--- src/rtl/spi_pkg.sv ---
// Shared SPI definitions for the master and slave (responder) blocks:
// default frame width, idle MISO fill byte and the responder FSM states.
package spi_pkg;

  localparam int SPI_FRAME_BITS = 8;
  localparam logic [SPI_FRAME_BITS-1:0] SPI_IDLE_FILL = 8'h00;

  typedef enum logic {
    IDLE  = 1'b0,
    SHIFT = 1'b1
  } spi_slv_state_t;

endpackage

--- src/rtl/spi_slave_responder_if.sv ---
// SPI pin bundle plus the byte-wide core-side load/valid interface of the
// responder. The slave modport is the responder's view; the master modport is
// the view of whatever drives the pins and the TX byte (master die + core).
interface spi_slave_responder_if
  import spi_pkg::*;
#(
  parameter int FRAME_BITS = SPI_FRAME_BITS
);

  logic                  cs_bar;
  logic                  sclk;
  logic                  din_mosi;
  logic                  dout_miso;
  logic [FRAME_BITS-1:0] tx_data;
  logic                  tx_load;
  logic                  tx_ready;
  logic [FRAME_BITS-1:0] rx_data;
  logic                  rx_valid;
  logic                  frame_err;
  logic                  busy;

  modport slave (
    input  cs_bar, sclk, din_mosi, tx_data, tx_load,
    output dout_miso, tx_ready, rx_data, rx_valid, frame_err, busy
  );

  modport master (
    output cs_bar, sclk, din_mosi, tx_data, tx_load,
    input  dout_miso, tx_ready, rx_data, rx_valid, frame_err, busy
  );

endinterface

--- src/rtl/spi_sync_edge.sv ---
// Two-flop synchronizer for an asynchronous pin plus a third flop that turns
// level changes of the synchronized signal into one-cycle rise/fall pulses.
module spi_sync_edge #(
  parameter logic RESET_VAL = 1'b0
) (
  input  logic clk,
  input  logic reset,
  input  logic i_async,
  output logic o_rise,
  output logic o_fall
);

  logic r_meta;
  logic r_sync;
  logic r_prev;

  // Synchronizer chain and edge-history flop, cleared to the pin's idle level
  always_ff @(posedge clk or posedge reset) begin
    if (reset) begin
      r_meta <= RESET_VAL;
      r_sync <= RESET_VAL;
      r_prev <= RESET_VAL;
    end else begin
      r_meta <= i_async;
      r_sync <= r_meta;
      r_prev <= r_sync;
    end
  end

  assign o_rise = r_sync & ~r_prev;
  assign o_fall = ~r_sync & r_prev;

endmodule

--- src/rtl/spi_slave_responder.sv ---
// SPI mode-0 slave, MSB first, fully oversampled in the clk domain.
// Received frames are presented as rx_data/rx_valid; the core preloads the
// next MISO byte through a one-deep TX holding buffer (tx_load/tx_ready).
module spi_slave_responder
  import spi_pkg::*;
#(
  parameter int                    FRAME_BITS = SPI_FRAME_BITS,
  parameter logic [FRAME_BITS-1:0] IDLE_FILL  = SPI_IDLE_FILL
) (
  input  logic                 clk,
  input  logic                 reset,
  spi_slave_responder_if.slave bus
);

  localparam int                CNT_W    = $clog2(FRAME_BITS + 1);
  localparam logic [CNT_W-1:0] CNT_FULL = CNT_W'(FRAME_BITS);

  spi_slv_state_t r_state;
  spi_slv_state_t w_state_nxt;

  logic [FRAME_BITS-1:0] r_tx_sr,   w_tx_sr_nxt;
  logic [FRAME_BITS-1:0] r_rx_sr,   w_rx_sr_nxt;
  logic [CNT_W-1:0]      r_cnt,     w_cnt_nxt;
  logic [FRAME_BITS-1:0] r_rx_data, w_rx_data_nxt;
  logic                  r_rx_valid, w_rx_valid_nxt;
  logic                  r_frame_err, w_frame_err_nxt;
  logic                  r_dout,    w_dout_nxt;
  logic [FRAME_BITS-1:0] r_buf,     w_buf_nxt;
  logic                  r_full,    w_full_nxt;

  logic                  r_mosi_meta;
  logic                  r_mosi_sync;

  logic                  w_sclk_rise;
  logic                  w_sclk_fall;
  logic                  w_cs_rise;
  logic                  w_cs_fall;
  logic                  w_buf_read;
  logic                  w_full_after_read;
  logic [FRAME_BITS-1:0] w_fill;

  spi_sync_edge #(.RESET_VAL(1'b0)) u_sclk_sync (
    .clk    (clk),
    .reset  (reset),
    .i_async(bus.sclk),
    .o_rise (w_sclk_rise),
    .o_fall (w_sclk_fall)
  );

  spi_sync_edge #(.RESET_VAL(1'b1)) u_cs_sync (
    .clk    (clk),
    .reset  (reset),
    .i_async(bus.cs_bar),
    .o_rise (w_cs_rise),
    .o_fall (w_cs_fall)
  );

  // MOSI only needs a level, so a plain two-flop synchronizer suffices
  always_ff @(posedge clk or posedge reset) begin
    if (reset) begin
      r_mosi_meta <= 1'b0;
      r_mosi_sync <= 1'b0;
    end else begin
      r_mosi_meta <= bus.din_mosi;
      r_mosi_sync <= r_mosi_meta;
    end
  end

  // Next MISO byte: pending buffer content, otherwise the idle fill pattern
  assign w_fill = r_full ? r_buf : IDLE_FILL;

  // FSM state register
  always_ff @(posedge clk or posedge reset) begin
    if (reset) begin
      r_state <= IDLE;
    end else begin
      r_state <= w_state_nxt;
    end
  end

  // Next-state, shift/count datapath, output pulses and TX buffer update
  always_comb begin
    w_state_nxt     = r_state;
    w_tx_sr_nxt     = r_tx_sr;
    w_rx_sr_nxt     = r_rx_sr;
    w_cnt_nxt       = r_cnt;
    w_rx_data_nxt   = r_rx_data;
    w_rx_valid_nxt  = 1'b0;
    w_frame_err_nxt = 1'b0;
    w_dout_nxt      = 1'b0;
    w_buf_read      = 1'b0;

    case (r_state)
      IDLE: begin
        w_cnt_nxt = '0;
        // A same-cycle sclk rise is dropped here: the load wins
        if (w_cs_fall) begin
          w_state_nxt = SHIFT;
          w_tx_sr_nxt = w_fill;
          w_buf_read  = 1'b1;
          // First bit goes straight to the pin so it appears with busy
          w_dout_nxt  = w_fill[FRAME_BITS-1];
        end
      end

      SHIFT: begin
        w_dout_nxt = r_tx_sr[FRAME_BITS-1];
        if (w_cs_rise) begin
          w_state_nxt = IDLE;
          w_dout_nxt  = 1'b0;
          w_cnt_nxt   = '0;
          if (r_cnt == CNT_FULL) begin
            // Last bit landed just before deselect: the frame is still good
            w_rx_data_nxt  = r_rx_sr;
            w_rx_valid_nxt = 1'b1;
          end else if (r_cnt != '0) begin
            w_frame_err_nxt = 1'b1;
          end
        end else if (r_cnt == CNT_FULL) begin
          // Publish one cycle after the last bit is shifted in
          w_rx_data_nxt  = r_rx_sr;
          w_rx_valid_nxt = 1'b1;
          w_cnt_nxt      = '0;
        end else if (w_sclk_rise) begin
          w_rx_sr_nxt = {r_rx_sr[FRAME_BITS-2:0], r_mosi_sync};
          w_cnt_nxt   = r_cnt + 1'b1;
        end else if (w_sclk_fall) begin
          // A fall with the counter at zero follows a completed frame:
          // start the next back-to-back frame from the buffer
          if (r_cnt == '0) begin
            w_tx_sr_nxt = w_fill;
            w_buf_read  = 1'b1;
          end else begin
            w_tx_sr_nxt = {r_tx_sr[FRAME_BITS-2:0], 1'b0};
          end
        end
      end

      default: begin
        w_state_nxt = IDLE;
      end
    endcase

    // A read always empties the buffer, so a coincident load is then accepted
    w_full_after_read = r_full & ~w_buf_read;
    w_buf_nxt         = r_buf;
    w_full_nxt        = w_full_after_read;
    if (bus.tx_load && !w_full_after_read) begin
      w_buf_nxt  = bus.tx_data;
      w_full_nxt = 1'b1;
    end
  end

  // Datapath and output registers
  always_ff @(posedge clk or posedge reset) begin
    if (reset) begin
      r_tx_sr     <= '0;
      r_rx_sr     <= '0;
      r_cnt       <= '0;
      r_rx_data   <= '0;
      r_rx_valid  <= 1'b0;
      r_frame_err <= 1'b0;
      r_dout      <= 1'b0;
      r_buf       <= '0;
      r_full      <= 1'b0;
    end else begin
      r_tx_sr     <= w_tx_sr_nxt;
      r_rx_sr     <= w_rx_sr_nxt;
      r_cnt       <= w_cnt_nxt;
      r_rx_data   <= w_rx_data_nxt;
      r_rx_valid  <= w_rx_valid_nxt;
      r_frame_err <= w_frame_err_nxt;
      r_dout      <= w_dout_nxt;
      r_buf       <= w_buf_nxt;
      r_full      <= w_full_nxt;
    end
  end

  assign bus.dout_miso = r_dout;
  assign bus.tx_ready  = ~r_full;
  assign bus.rx_data   = r_rx_data;
  assign bus.rx_valid  = r_rx_valid;
  assign bus.frame_err = r_frame_err;
  assign bus.busy      = (r_state == SHIFT);

endmodule

--- src/flat_wrapper.sv ---
// flat-port wrapper written by rule: the top's interface ports become plain ports
module spi_slave_responder_flat import spi_pkg::*;
#(
  parameter int                    FRAME_BITS = SPI_FRAME_BITS,
  parameter logic [FRAME_BITS-1:0] IDLE_FILL  = SPI_IDLE_FILL
)
  (clk, reset, bus_cs_bar, bus_sclk, bus_din_mosi, bus_tx_data, bus_tx_load, bus_dout_miso, bus_tx_ready, bus_rx_data, bus_rx_valid, bus_frame_err, bus_busy);
  spi_slave_responder_if #(.FRAME_BITS(FRAME_BITS)) bus_i ();
  input  logic clk;
  input  logic reset;
  input wire logic [$bits(bus_i.cs_bar)-1:0] bus_cs_bar;
  input wire logic [$bits(bus_i.sclk)-1:0] bus_sclk;
  input wire logic [$bits(bus_i.din_mosi)-1:0] bus_din_mosi;
  input wire logic [$bits(bus_i.tx_data)-1:0] bus_tx_data;
  input wire logic [$bits(bus_i.tx_load)-1:0] bus_tx_load;
  output wire logic [$bits(bus_i.dout_miso)-1:0] bus_dout_miso;
  output wire logic [$bits(bus_i.tx_ready)-1:0] bus_tx_ready;
  output wire logic [$bits(bus_i.rx_data)-1:0] bus_rx_data;
  output wire logic [$bits(bus_i.rx_valid)-1:0] bus_rx_valid;
  output wire logic [$bits(bus_i.frame_err)-1:0] bus_frame_err;
  output wire logic [$bits(bus_i.busy)-1:0] bus_busy;
  assign bus_i.cs_bar = bus_cs_bar;
  assign bus_i.sclk = bus_sclk;
  assign bus_i.din_mosi = bus_din_mosi;
  assign bus_i.tx_data = bus_tx_data;
  assign bus_i.tx_load = bus_tx_load;
  assign bus_dout_miso = bus_i.dout_miso;
  assign bus_tx_ready = bus_i.tx_ready;
  assign bus_rx_data = bus_i.rx_data;
  assign bus_rx_valid = bus_i.rx_valid;
  assign bus_frame_err = bus_i.frame_err;
  assign bus_busy = bus_i.busy;
  spi_slave_responder #(.FRAME_BITS(FRAME_BITS), .IDLE_FILL(IDLE_FILL)) u_core (.clk(clk), .reset(reset), .bus(bus_i));
endmodule
--- config.mk ---
export PLATFORM = ihp-sg13g2
export DESIGN_NAME = spi_slave_responder_flat
export DESIGN_NICKNAME = d
export VERILOG_FILES = /design/src/rtl/spi_pkg.sv /design/src/rtl/spi_slave_responder_if.sv /design/src/rtl/spi_sync_edge.sv /design/src/rtl/spi_slave_responder.sv /design/src/flat_wrapper.sv
export SDC_FILE = /design/constraint.sdc
export NUM_CORES = 1
export LEC_CHECK = 0
export ABC_AREA = 1
export BUFFER_PORTS_ARGS = -buffer_cell sg13g2_buf_2
export CAP_MARGIN = 20
export CORE_MARGIN = 25
export CORE_UTILIZATION = 53
export CTS_BUF_LIST = sg13g2_buf_8
export DETAILED_ROUTE_END_ITERATION = 12
export PLACE_DENSITY_LB_ADDON = 0.3
export RECOVER_POWER = 50
export SYNTH_ARGS = -nofsm -noshare
export SYNTH_HDL_FRONTEND = slang
export SYNTH_HIERARCHICAL = 1
export SYNTH_SLANG_ARGS = --single-unit
--- constraint.sdc ---
create_clock -name clk -period 1 [get_ports clk]
set_input_delay 0.05 -clock clk [delete_from_list [all_inputs] [get_ports clk]]
set_output_delay 0.05 -clock clk [all_outputs]
set_load 0.01 [all_outputs]
Yosys cells after proc, flatten, opt, wreduce, memory -nomap -nowiden
Cells that the tools add are included.
{ "totals": {"reg_bits": 49, "latch_bits": 0, "ram_bits": 0, "mem_bits_ro": 0, "input_bits": 14, "output_inout_bits": 13, "elab_cells": 78, "n_memories": 0} }
{ "classes": {"add_sub_neg": 1, "n_mul": 0, "n_div": 0, "order_cmp": 0, "n_eq_ne": 7, "shifts": 0, "n_mux": 31, "bitwise": 14, "n_reduce_logical": 7} }
{ "ops": {"columns": ["operator", "n"], "rows": [
  ["two-way mux 8 bit", 7],
  ["two-way mux 1 bit", 16],
  ["case mux 8 bit (2 select lines)", 1],
  ["two-way mux 4 bit", 3],
  ["!= test 2 bit (second input constant)", 5],
  ["NOT 1 bit", 9],
  ["case mux 4 bit (2 select lines)", 1],
  ["case mux 1 bit (2 select lines)", 3],
  ["bitwise AND 1 bit", 5],
  ["AND reduction 5 bit", 1],
  ["adder 4 x 1 -> 4 bit (second input constant)", 1],
  ["equality test 4 bit (second input constant)", 1],
  ["logical NOT 4 bit", 1],
  ["!= test 4 bit (second input constant)", 1],
  ["AND reduction 4 bit", 1],
  ["nonzero test 4 bit", 1],
  ["AND reduction 2 bit", 1],
  ["logical AND 1 bit", 1],
  ["logical NOT 1 bit", 1]
]} }

Longest topological paths before layout
Gate-level depths: netlist of the first run.
{ "depth": {"word_depth": 12, "mapped_depth": 10, "mapped_depth_nobuf": 10} }

Hierarchy
The synthesis of the first run kept the hierarchy.
{ "by_module_without_submodules": {"columns": ["mod", "instances", "cells_per_inst", "area_per_inst_um2", "seq_area_each_um2"], "rows": [
  ["spi_slave_responder", 1, 209, 3510.9, 2106.5],
  ["spi_sync_edge (u_core.u_cs_sync)", 1, 9, 194.1, 147.0],
  ["spi_sync_edge (u_core.u_sclk_sync)", 1, 8, 188.7, 147.0]
]} }

Least setup slack after synthesis of the first run
Ideal clock, no wire load.
{ "synth_timing": {"path_type": "register to register", "start": "register u_core.r_state (netlist: u_core/bus.busy)", "end": "register u_core.r_rx_sr[6]", "setup_ns": 0.126, "arrival_ns": 0.830, "required_ns": 0.874, "slack_ns": 0.044, "stages_incl_launch_ff": 9, "path_buffers": 2, "synth_period_minus_slack_ns": 0.956, "cell_sequence": "dfrbpq_1 buf_8 nand2_2 inv_2 nand2_1 nor2_2 buf_8 nand2_1 o21ai_1"} }
{ "synth_via": {"elab_chain_cells": 1} }
{ "synth_rtl": {"columns": ["item", "line_no", "rtl"], "rows": [
  ["start: declaration", "spi_slave_responder.sv:18", "spi_slv_state_t r_state;"],
  ["start signal: assignment", "spi_slave_responder.sv:77", "r_state <= w_state_nxt;"],
  ["AND reduction 4 bit (no source line)", null, null],
  ["end signal: assignment", "spi_slave_responder.sv:168", "r_rx_sr <= w_rx_sr_nxt;"],
  ["end: declaration", "spi_slave_responder.sv:22", "logic [FRAME_BITS-1:0] r_rx_sr, w_rx_sr_nxt;"]
]} }
No other way between the ends.
A chain may end at the register's enable or synchronous reset.

Worst setup path after layout of the first run
{ "layout_timing": {"start": "register u_core.r_cnt[1]", "end": "register u_core.r_cnt[2]"} }
{ "layout_via": {"elab_chain_cells": 5, "elab_cells_between_ends": 7, "classes_between": "1 x add/sub; 2 x eq/ne; 4 x mux"} }
{ "layout_rtl": {"columns": ["item", "line_no", "rtl"], "rows": [
  ["start: declaration", "spi_slave_responder.sv:23", "logic [CNT_W-1:0] r_cnt, w_cnt_nxt;"],
  ["start signal: assignment", "spi_slave_responder.sv:169", "r_cnt <= w_cnt_nxt;"],
  ["adder 4 x 1 -> 4 bit", "spi_slave_responder.sv:126", "w_cnt_nxt = r_cnt + 1'b1;"],
  ["two-way mux 4 bit", "spi_slave_responder.sv:124", "end else if (w_sclk_rise) begin"],
  ["two-way mux 4 bit", "spi_slave_responder.sv:119", "end else if (r_cnt == CNT_FULL) begin"],
  ["two-way mux 4 bit", "spi_slave_responder.sv:108", "if (w_cs_rise) begin"],
  ["case mux 4 bit (2 select lines)", "spi_slave_responder.sv:93", "case (r_state)"]
]} }
Parallel ways exist; a longest one is shown, timed or not. The select of a mux whose other input is x is not followed.

==> results.toml, run 1 <==
[run_status]
status = "completed"

[routing]
postRouteAntennaNets = 0
wl_per_cell_um = 20.3
firstDrtPassIters = 4
drt-initial-drc-count = 86
vias = 1655
viasPerCell = 5.48
drt-total-wl_mm = 6.14
drc_errors = 0

[pwr]
powerDensity_mw_per_mm2 = 1120
vdd_drop_max_uv = 11900
leakage_nw = 173

[clocking]
clk_latency_ns = 0.17
cts.sinks = 49
cts_max_level = 3
cts_buffers = 9
cts_root_buf = "buf_8"
clock_path_buffers = 2
cts_tree = "done"
clk_pin_slew_worst_paths_ns = 0.03

[worst_setup_path]
cp-end-kind = "flop"
cpMaxStageDelayCell = "dfrbpq_2"
slowest_delay_ns = 0.19
crit_chain = "nor2_2, nand3_1, buf_2, buf_2, nand3_1, nand2_1, o21ai_1"
cp.required_ns = 1.04
r2r_slack_ns = 0.006
crit_arrival_ns = 1.03
reg2reg_to = "u_core/r_cnt[2]"
crit_type = "flop to flop"
cp-start-kind = "flop"
cp_max_fo = 5
ff2ff_path_depth = 7
reg2reg_from = "u_core/r_cnt[1]"

[synthesis]
synth_most_common_cell = "nand2_1"
yosysTopAreaCellShare_pct = 61.6
syn-cell-area_mm2 = 0.00389
yosys_warnings = 6
ys_ff_latch = 49
synth_cells = 226
synth_cell_types = 18
netlist_top_cells_area = "dfrbpq_1 62%, nand2_1 10%, nand3_1 7.7%, a21oi_1 3.3%, inv_1 2.8%"
yosysTopAreaCell = "dfrbpq_1"
ys_seq_area_share_pct = 61.6
avgSynthCellArea_um2 = 17.2
synth_flop_cell = "dfrbpq_1"
synth.net_count = 240
synth_common_cells = "55 x nand2_1, 49 x dfrbpq_1, 33 x nand3_1, 20 x inv_1, 14 x a21oi_1"

[sta]
max_freq_mhz = 1010
period_share_pct = 99.4
post-route-min-period_ns = 0.994
grt_setup_unrepaired = "true"
setup_ws_ns = 0.00623
worst_slew_pin_slew_ns = 0.232
hold_viol = 0
drv_slew = 0
hold_slack_ns = 0.0484
drv_fanout = 0
setup_viol = 0
slew_headroom_pct = 90.7
finClkSkew_ns = 0.00329

[finish]
fin_util_pct = 68.1
syn_to_final_growth_pct = 23.5
multi_input_area_mm2 = 0.00130
regArea_mm2 = 0.00241
layout.nets = 311
drive_above_1_share_pct = 30.5
nFillCells = 345
antenna_cells = 0

[die]
dieArea_mm2 = 0.0184
io_pins = 27
initial_core_util_pct = 55.1
dieWidth_um = 136
nWellTaps = 0
core_mm2 = 0.00707
std_cell_rows = 22
die_h_um = 136

[place]
hpwl_mm = 4.41
port_buffers = 26
pre_cts_slack_ns = -0.0163
gp_congestion = 0.506

[run]
drv_cap = 0

[min_path]
holdPathStages = 3
hp-start = "bus_tx_data[5]"
hold_end = "u_core/r_buf[5]"
min_path_type = "input port to flop"

[grt]
grt_pass1_vias = 1682
antenna_found_initial = 0
grtUsageTotal_pct = 4.77
grt_pass1_wl_mm = 9.78
grt_max_degree = 9
grt_overflow_total = 0
## critical path, delay by kind of cell (launching register included)
kind                   cells  cell delay, ns
buffers and inverters      2            0.21
AND/OR/NAND/NOR            4            0.42
flip-flops                 1            0.19
AO/OA/AOI/OAI              1            0.04
## layout make-up
| class | instances | area share [%] |
|---|---|---|
| clock buffer | 9 | 4.41 |
| clock inverter | 7 | 0.792 |
| inverter | 25 | 3.21 |
| multi-input combinational | 145 | 27.0 |
| sequential | 49 | 50.1 |
| timing repair buffer | 67 | 14.4 |
## per-layer routing
metal   vias to the layer above  track usage [%]  wire, um
Metal5                        -                0         0
Metal3                       27             7.44      2570
Metal1                      915                -         -
Metal4                        0                0       105
Metal2                      713             12.2      3470
## placed cells by master (no fill, tap or decap)
cell type and count:
dfrbpq_2 5, nand3b_1 1, dlygate4sd3_1 3, inv_2 7
inv_4 1, and3_1 1, buf_1 26, buf_4 2
o21ai_1 10, nor2_1 6, nand3_1 33, nand2_1 46
inv_1 24, nor2_2 14, buf_8 16, nand2b_1 3
nand2_2 14, nor3_1 2, buf_2 29, a21oi_1 11
dfrbpq_1 44, a21oi_2 4
## worst max-delay path by stage
stage	start	to	slack, ns	cells past startpoint
after global routing	u_core/r_cnt[1]	u_core/r_cnt[2]	-0.08	7
after floorplan	u_core/bus.busy	u_core/r_rx_sr[6]	0.04	8
after global placement	u_core/r_cnt[1]	u_core/bus.rx_data[4]	-0.02	6
after CTS	u_core/r_cnt[1]	u_core/bus.rx_data[2]	0.01	6
final	u_core/r_cnt[1]	u_core/r_cnt[2]	0.006	7
after detailed placement	u_core/r_cnt[1]	u_core/bus.rx_data[7]	-0.02	6
## per-stage QoR
| step | TNS, ns | power, mW | instances | cell area (um^2) |
|---|---|---|---|---|
| final | 0 | 5.41 | 302 | 4810 |
| after global routing | -0.630 | 5.66 | 302 | 4810 |
| after CTS | 0 | 5.33 | 290 | 4540 |
| after detailed placement | -0.0418 | 4.15 | 270 | 4230 |
| after global placement | -0.0680 | 4.13 | 270 | 4230 |
| after floorplan | 0 | 3.91 | 226 | 3900 |
## power by group
part           switching (mW)  internal (mW)
combinational           0.440          0.379
clock                   0.483          0.683
sequential              0.159           3.26
## timing repair
item                                   CTS  global route
setup endpoints to repair                6            35
pin swaps                                1            17
resized for setup                        1            41
setup buffers                            1            12
hold buffers                             3             0
endpoints found under the hold margin    3             0
## kinds of logic after synthesis
kind of cell / Yosys count / synth area share [%]
AOI/OAI and AO/OA: 25 / 5.96
buffers and inverters: 32 / 6.76
DFF: 49 / 61.6
and+or+nand+nor: 120 / 25.6
## sequential cells by signal, indices dropped and copies added, names as in the netlist
name	count
u_core/r_mosi_sync	1
u_core/bus.busy	1
u_core/r_tx_sr	8
u_core/u_sclk_sync/r_meta	1
u_core/bus.dout_miso	1
u_core/r_buf	8
u_core/u_cs_sync/r_prev	1
u_core/u_cs_sync/r_meta	1
u_core/bus.frame_err	1
u_core/bus.rx_data	8
u_core/r_full	1
u_core/r_rx_sr	8
u_core/u_sclk_sync/r_sync	1
u_core/u_cs_sync/r_sync	1
u_core/r_mosi_meta	1
u_core/u_sclk_sync/r_prev	1
u_core/r_cnt	4
u_core/bus.rx_valid	1
No activity file was read; power rests on OpenSTA's default activity.
==> inputs of run 2 (changes only) <==
--- a/config.mk
+++ b/config.mk
@@ -6,14 +6,15 @@
 export NUM_CORES = 1
 export LEC_CHECK = 0
 export ABC_AREA = 1
-export BUFFER_PORTS_ARGS = -buffer_cell sg13g2_buf_2
 export CAP_MARGIN = 20
 export CORE_MARGIN = 25
-export CORE_UTILIZATION = 53
+export CORE_UTILIZATION = 46
 export CTS_BUF_LIST = sg13g2_buf_8
 export DETAILED_ROUTE_END_ITERATION = 12
+export DONT_BUFFER_PORTS = 1
 export PLACE_DENSITY_LB_ADDON = 0.3
 export RECOVER_POWER = 50
+export SETUP_SLACK_MARGIN = 0.05
 export SYNTH_ARGS = -nofsm -noshare
 export SYNTH_HDL_FRONTEND = slang
 export SYNTH_HIERARCHICAL = 1
==> run 2 against run 1 <==
  * Non-clock buffer count shrank 19
  * First-iteration DRC count decreased by 16%
  * Combinational power grew 5.4%
  * Largest cell class unchanged
==> results.toml, run 2 (synthesis gave the netlist of run 1 again) <==
[routing]
postRouteAntennaNets = 0
firstDrtPassIters = 4
wl_per_cell_um = 22.2
wl_metal2_mm = 3.59
wl_metal4_um = 61
viasPerCell = 5.67
drc_errors = 0
wl_metal3_mm = 2.62
vias = 1605
drt-initial-drc-count = 72
drt-total-wl_mm = 6.27

[finish]
drive_above_1_share_pct = 26.1
multi_input_area_mm2 = 0.00131
syn_to_final_growth_pct = 21.2
layout_common_cells = "42 x dfrbpq_1, 36 x nand2_1, 33 x nand3_1, 24 x inv_1, 24 x nand2_2"
layout.nets = 292
fin_cells = 283
antenna_cells = 0
postLayoutCellArea_mm2 = 0.00472
regArea_mm2 = 0.00241
final_common_cell = "dfrbpq_1"
nFillCells = 413

[sta]
finClkSkew_ns = 0.00416
post-route-min-period_ns = 0.990
worst_slew_pin_slew_ns = 0.235
grt_setup_unrepaired = "true"
setup_viol = 0
drv_slew = 0
setup_ws_ns = 0.0104
hold_viol = 0
max_freq_mhz = 1010
slew_headroom_pct = 90.6
drv_fanout = 0
period_share_pct = 99.0

[pwr]
powerDensity_mw_per_mm2 = 1160
leakage_nw = 232
p_comb_share_pct = 15.7
power_mw = 5.49
p_sw_mw = 1.13
seq_power_share_pct = 62.8
clkPwrFrac_pct = 21.5
p_sw_share_pct = 20.6
p_int_mw = 4.36
vdd_drop_max_uv = 11400

[grt]
grt_use_metal3_pct = 6.78
antenna_found_initial = 0
grtUsageTotal_pct = 4.55
busiest_layer = "Metal2"
grt_max_degree = 10
use_metal4_pct = 0
grt_pass1_wl_mm = 10.2
grt_overflow_total = 0
grt_pass1_vias = 1663
metal2_usage_pct = 12.1

[place]
gp_congestion = 0.488
placedCellCount = 245
pre_cts_slack_ns = -0.0316
post_dp_cell_area_mm2 = 0.00400
hpwl_mm = 4.26
port_buffers = 0

[run_status]
status = "completed"

[worst_setup_path]
slowest_delay_ns = 0.18
crit_cells = 8
cp.required_ns = 1.05
cp-start-kind = "flop"
startpoint = "u_core/r_cnt[0]"
cpMaxStageDelayCell = "dfrbpq_2"
crit_type = "flop to flop"
crit_path_end = "u_core/r_buf[4]"
crit_path_frequent_cell = "nand2_2"
cp_max_fo = 8
reg2reg_to = "u_core/r_buf[4]"
crit_buf_inv = 1
path_delay_family = "simple AND/OR/NAND/NOR gates"
r2r_slack_ns = 0.01
crit_arrival_ns = 1.04
cp-end-kind = "flop"
crit_chain = "nor2_2, buf_2, nand2_2, nand2b_1, nand2_2, nand2_2, nand2_1, nand2_1"
ff2ff_path_depth = 8
reg2reg_from = "u_core/r_cnt[0]"

[die]
initial_core_util_pct = 49.1
core_mm2 = 0.00793
io_pins = 27
std_cell_rows = 23
dieArea_mm2 = 0.0202
dieWidth_um = 142
nWellTaps = 0
die_h_um = 142

[clocking]
clk_latency_ns = 0.18
clk_pin_slew_worst_paths_ns = 0.03
cts_max_level = 3
cts_tree = "done"
cts_root_buf = "buf_8"
cts_buffers = 9
clock_path_buffers = 2
cts.sinks = 49

[min_path]
min_path_type = "input port to asynchronous set/reset pin"

[run]
drv_cap = 0
==> run 2: cell types whose count changed in the layout (fill, tap and decap cells not counted), moves of 4 or more <==
cell | previous run | this run
nor2_1 | 6 | 10
nand2_1 | 46 | 36
nand2_2 | 14 | 24
nor2_2 | 14 | 10
buf_1 | 26 | 22
buf_2 | 29 | 4
dlygate4sd3_1 | 3 | 12
==> run 2: how the worst min path moves through the flow <==
stage                       startpoint  cells past startpoint  slack [ns]                         to
after floorplan           bus_din_mosi                      0        0.08         u_core/r_mosi_meta
after global placement    bus_din_mosi                      0        0.08         u_core/r_mosi_meta
after detailed placement      bus_sclk                      0        0.08  u_core/u_sclk_sync/r_meta
after CTS                        reset                      1        0.04          u_core/r_tx_sr[1]
after global routing             reset                      1        0.06  u_core/u_sclk_sync/r_meta
final                            reset                      1        0.05  u_core/u_sclk_sync/r_sync
==> run 2: layout make-up <==
class	instances	area share, %
flip-flops and latches	49	51.1
clock inverters	7	0.807
inverters	25	3.27
multi-input cells	145	27.8
clock buffers	9	4.50
repair buffers	48	12.5
==> run 2: layer usage <==
metal	up-vias	share of wire [%]
Metal5	-	0
Metal4	0	0.97
Metal3	14	42
Metal2	718	57
Metal1	873	-
==> run 2: metrics by stage <==
step	utilization [%]	TNS [ns]	hold WS (ns)
after floorplan	-	0	0.0822
after global placement	50.4	-0.00301	0.0828
after detailed placement	50.4	-0.0927	0.0826
after CTS	57.1	0	0.0419
after global routing	59.5	-0.235	0.0577
final	59.5	0	0.0536
==> run 2: worst reg2reg max path: stages (launching register included) <==
cell	delay, ns
dfrbpq_2	0.18
nor2_2	0.07
buf_2	0.09
nand2_2	0.06
nand2b_1	0.11
nand2_2	0.07
nand2_2	0.15
nand2_1	0.09
nand2_1	0.06
==> run 2: power groups by stage <==
stage | Sequential, mW | Clock [mW] | Combinational [mW]
2_1_floorplan | 3.40 | 0 | 0.511
4_1_cts | 3.42 | 1.21 | 0.744
5_1_grt | 3.48 | 1.27 | 0.965
3_5_place_dp | 3.44 | 0 | 0.683
3_3_place_gp | 3.44 | 0 | 0.676
6_report | 3.45 | 1.18 | 0.863
==> run 2: repair_timing <==
action | 4_1_cts | 5_1_grt
hold endpoints to repair | 12 | 0
resized for setup | 10 | 37
hold buffers | 12 | 0
setup endpoints to repair | 33 | 36
setup buffers | 3 | 8
pin swaps | 2 | 10
==> inputs of run 3 (changes only) <==
--- a/config.mk
+++ b/config.mk
@@ -5,7 +5,7 @@
 export SDC_FILE = /design/constraint.sdc
 export NUM_CORES = 1
 export LEC_CHECK = 0
-export ABC_AREA = 1
+export ABC_AREA = 0
 export CAP_MARGIN = 20
 export CORE_MARGIN = 25
 export CORE_UTILIZATION = 46
==> run 3 against run 2 <==
  * The flow now finishes with violations (setup timing)
  * Clock power shrank 3%
  * Synthesized cell count is 34% lower
  * Via count is 27% lower
  * Sequential cell count did not move
  * Count of clock-buffer cells in the layout stayed put
  * Combinational power down 34%
  * Critical path depth down 3
  * Clock skew about the same
  * Area after synthesis is 5.5% lower
  * Cell area fell by 7.7%
  * Sequential share of layout area up 4.2 points
  * Largest cell class unchanged
  * Largest power group unchanged
  * Highest routed layer unchanged
==> results.toml, run 3 <==
[clocking]
cts_tree = "done"
cts_root_buf = "buf_8"
cts_max_level = 3
clock_path_buffers = 2
clk_latency_ns = 0.17
clk_pin_slew_worst_paths_ns = 0.03
cts.sinks = 49
cts_buffers = 9

[pwr]
p_sw_mw = 0.803
p_sw_share_pct = 15.8
vdd_drop_max_uv = 12300
clkPwrFrac_pct = 22.4
p_int_mw = 4.28
leakage_nw = 241
powerDensity_mw_per_mm2 = 1170
p_comb_share_pct = 11.1
seq_power_share_pct = 66.4

[place]
gp_congestion = 0.497
hpwl_mm = 3.76
port_buffers = 0
placedCellCount = 164
post_dp_cell_area_mm2 = 0.00383

[die]
io_pins = 27
std_cell_rows = 23
nWellTaps = 0
dieArea_mm2 = 0.0194
initial_core_util_pct = 47.6
core_mm2 = 0.00772
dieWidth_um = 139
die_h_um = 139

[routing]
wl_per_cell_um = 25.2
drt-initial-drc-count = 115
drc_errors = 0
postRouteAntennaNets = 0
vias = 1171
drt-total-wl_mm = 5.03
firstDrtPassIters = 4
viasPerCell = 5.86

[finish]
fin_util_pct = 56.4
drive_above_1_share_pct = 14.0
nFillCells = 394
syn_to_final_growth_pct = 18.5
fin_cells = 200
antenna_cells = 0
layout_common_cells = "45 x dfrbpq_1, 39 x mux2_1, 21 x buf_1, 17 x inv_1, 12 x dlygate4sd3_1"
postLayoutCellArea_mm2 = 0.00436
layout.nets = 209
final_common_cell = "dfrbpq_1"

[worst_setup_path]
cp-end-kind = "flop"
cp.required_ns = 1.06
reg2reg_from = "u_core/r_cnt[1]"
crit_path_end = "u_core/r_tx_sr[6]"
startpoint = "u_core/r_cnt[1]"
r2r_slack_ns = -0.03
cp-start-kind = "flop"
ff2ff_path_depth = 5
cp_max_fo = 8
crit_type = "flop to flop"
reg2reg_to = "u_core/r_tx_sr[6]"
crit_arrival_ns = 1.09

[synthesis]
avgSynthCellArea_um2 = 24.7
synth_flop_cell = "dfrbpq_1"
syn-cell-area_mm2 = 0.00368
ys_seq_area_share_pct = 65.3
ys_ff_latch = 49
synth_cells = 149
synth_common_cells = "49 x dfrbpq_1, 39 x mux2_1, 10 x inv_1, 7 x and2_1, 6 x o21ai_1"
netlist_top_cells_area = "dfrbpq_1 65%, mux2_1 19%, and2_1 1.7%, inv_1 1.5%, o21ai_1 1.5%"
synth.net_count = 163
yosysTopAreaCellShare_pct = 65.3
synth_cell_types = 24
yosysTopAreaCell = "dfrbpq_1"
yosys_warnings = 6
synth_most_common_cell = "dfrbpq_1"

[sta]
max_freq_mhz = 971
post-route-min-period_ns = 1.03
finClkSkew_ns = 0.00370
slew_headroom_pct = 91.3
hold_slack_ns = 0.0550
worst_slew_pin_slew_ns = 0.219
drv_fanout = 0
period_share_pct = 103
drv_slew = 0
hold_viol = 0
setup_ws_ns = -0.0298
grt_setup_unrepaired = "true"
setup_viol = 16
final.setup.tns_ns = -0.232

[grt]
grt_max_degree = 9
grtUsageTotal_pct = 3.72
antenna_found_initial = 0
grt_pass1_vias = 1207
grt_pass1_wl_mm = 7.82
grt_overflow_total = 0

[min_path]
min_path_type = "input port to asynchronous set/reset pin"

[run_status]
violations = "setup timing"
status = "complete, but fails checks"

[run]
drv_cap = 0
## run 3: changes by cell type in the layout (fill, tap and decap cells not counted), sizes merged, moves of 2 or more
cell	change
inv	-15
nor2	-17
and3	+2
o21ai	-4
nand2	-56
nor2b	+4
nand2b	+3
a21oi	-14
mux2	+39
nand3	-32
buf	-7
and2	+7
## run 3: critical path, cell delays in order, from the launching register on
cell and delay, ns:
dfrbpq_2 0.19, or3_1 0.18, o21ai_1 0.15, buf_8 0.13, mux2_1 0.16, mux2_1 0.11
## run 3: final cells by class
cell class	count	area, um^2	share of cell area [%]
Sequential cell	49	2410	55.3
Inverter	10	54.4	1.25
Clock buffer	9	212	4.87
Multi-Input combinational cell	84	1180	27.0
Clock inverter	7	38.1	0.875
Timing Repair Buffer	41	466	10.7
## run 3: worst min path at each step
| stage | from | endpoint | slack (ns) | cells past startpoint |
|---|---|---|---|---|
| after floorplan | bus_din_mosi | u_core/r_mosi_meta | 0.08 | 0 |
| after global placement | bus_sclk | u_core/u_sclk_sync/r_meta | 0.08 | 0 |
| after detailed placement | bus_sclk | u_core/u_sclk_sync/r_meta | 0.08 | 0 |
| after CTS | bus_tx_data[7] | u_core/r_buf[7] | 0.003 | 1 |
| after global routing | reset | u_core/u_cs_sync/r_meta | 0.05 | 1 |
| final | reset | u_core/u_cs_sync/r_meta | 0.05 | 1 |
## run 3: power by group through the flow
stage / sequential [mW] / clock [mW] / combinational, mW
2_1_floorplan: 3.34 / 0 / 0.441
3_3_place_gp: 3.39 / 0 / 0.509
3_5_place_dp: 3.41 / 0 / 0.533
4_1_cts: 3.39 / 1.17 / 0.558
5_1_grt: 3.42 / 1.24 / 0.624
6_report: 3.38 / 1.14 / 0.567
## run 3: logic make-up after synthesis
group                     share of synthesized area (%)
AOI/OAI and AO/OA                                  2.02
muxes                                              19.2
buffers and inverters                              3.35
and+or+nand+nor                                    9.32
xor gates and xnor gates                          0.789
DFF                                                65.3
## run 3: metrics by stage
stage                     setup WS (ns)  power (mW)
after CTS                       -0.0203        5.11
after global routing             -0.101        5.29
after detailed placement       -0.00848        3.94
after global placement          -0.0138        3.90
after floorplan                  0.0348        3.79
final                           -0.0298        5.09
## run 3: what timing repair did
item | CTS | global route
endpoints found under the setup margin | 32 | 33
pin swaps | 2 | 5
setup buffers | 5 | 3
hold buffers | 10 | 2
endpoints found under the hold margin | 10 | 2
gates resized for setup | 1 | 6
gates cloned | 0 | 0
## run 3: metal layers
| metal | wire length (um) | global-route usage (%) |
|---|---|---|
| Metal3 | 2330 | 6.50 |
| Metal2 | 2530 | 8.61 |
| Metal5 | 0 | 0 |
| Metal4 | 166 | 0 |
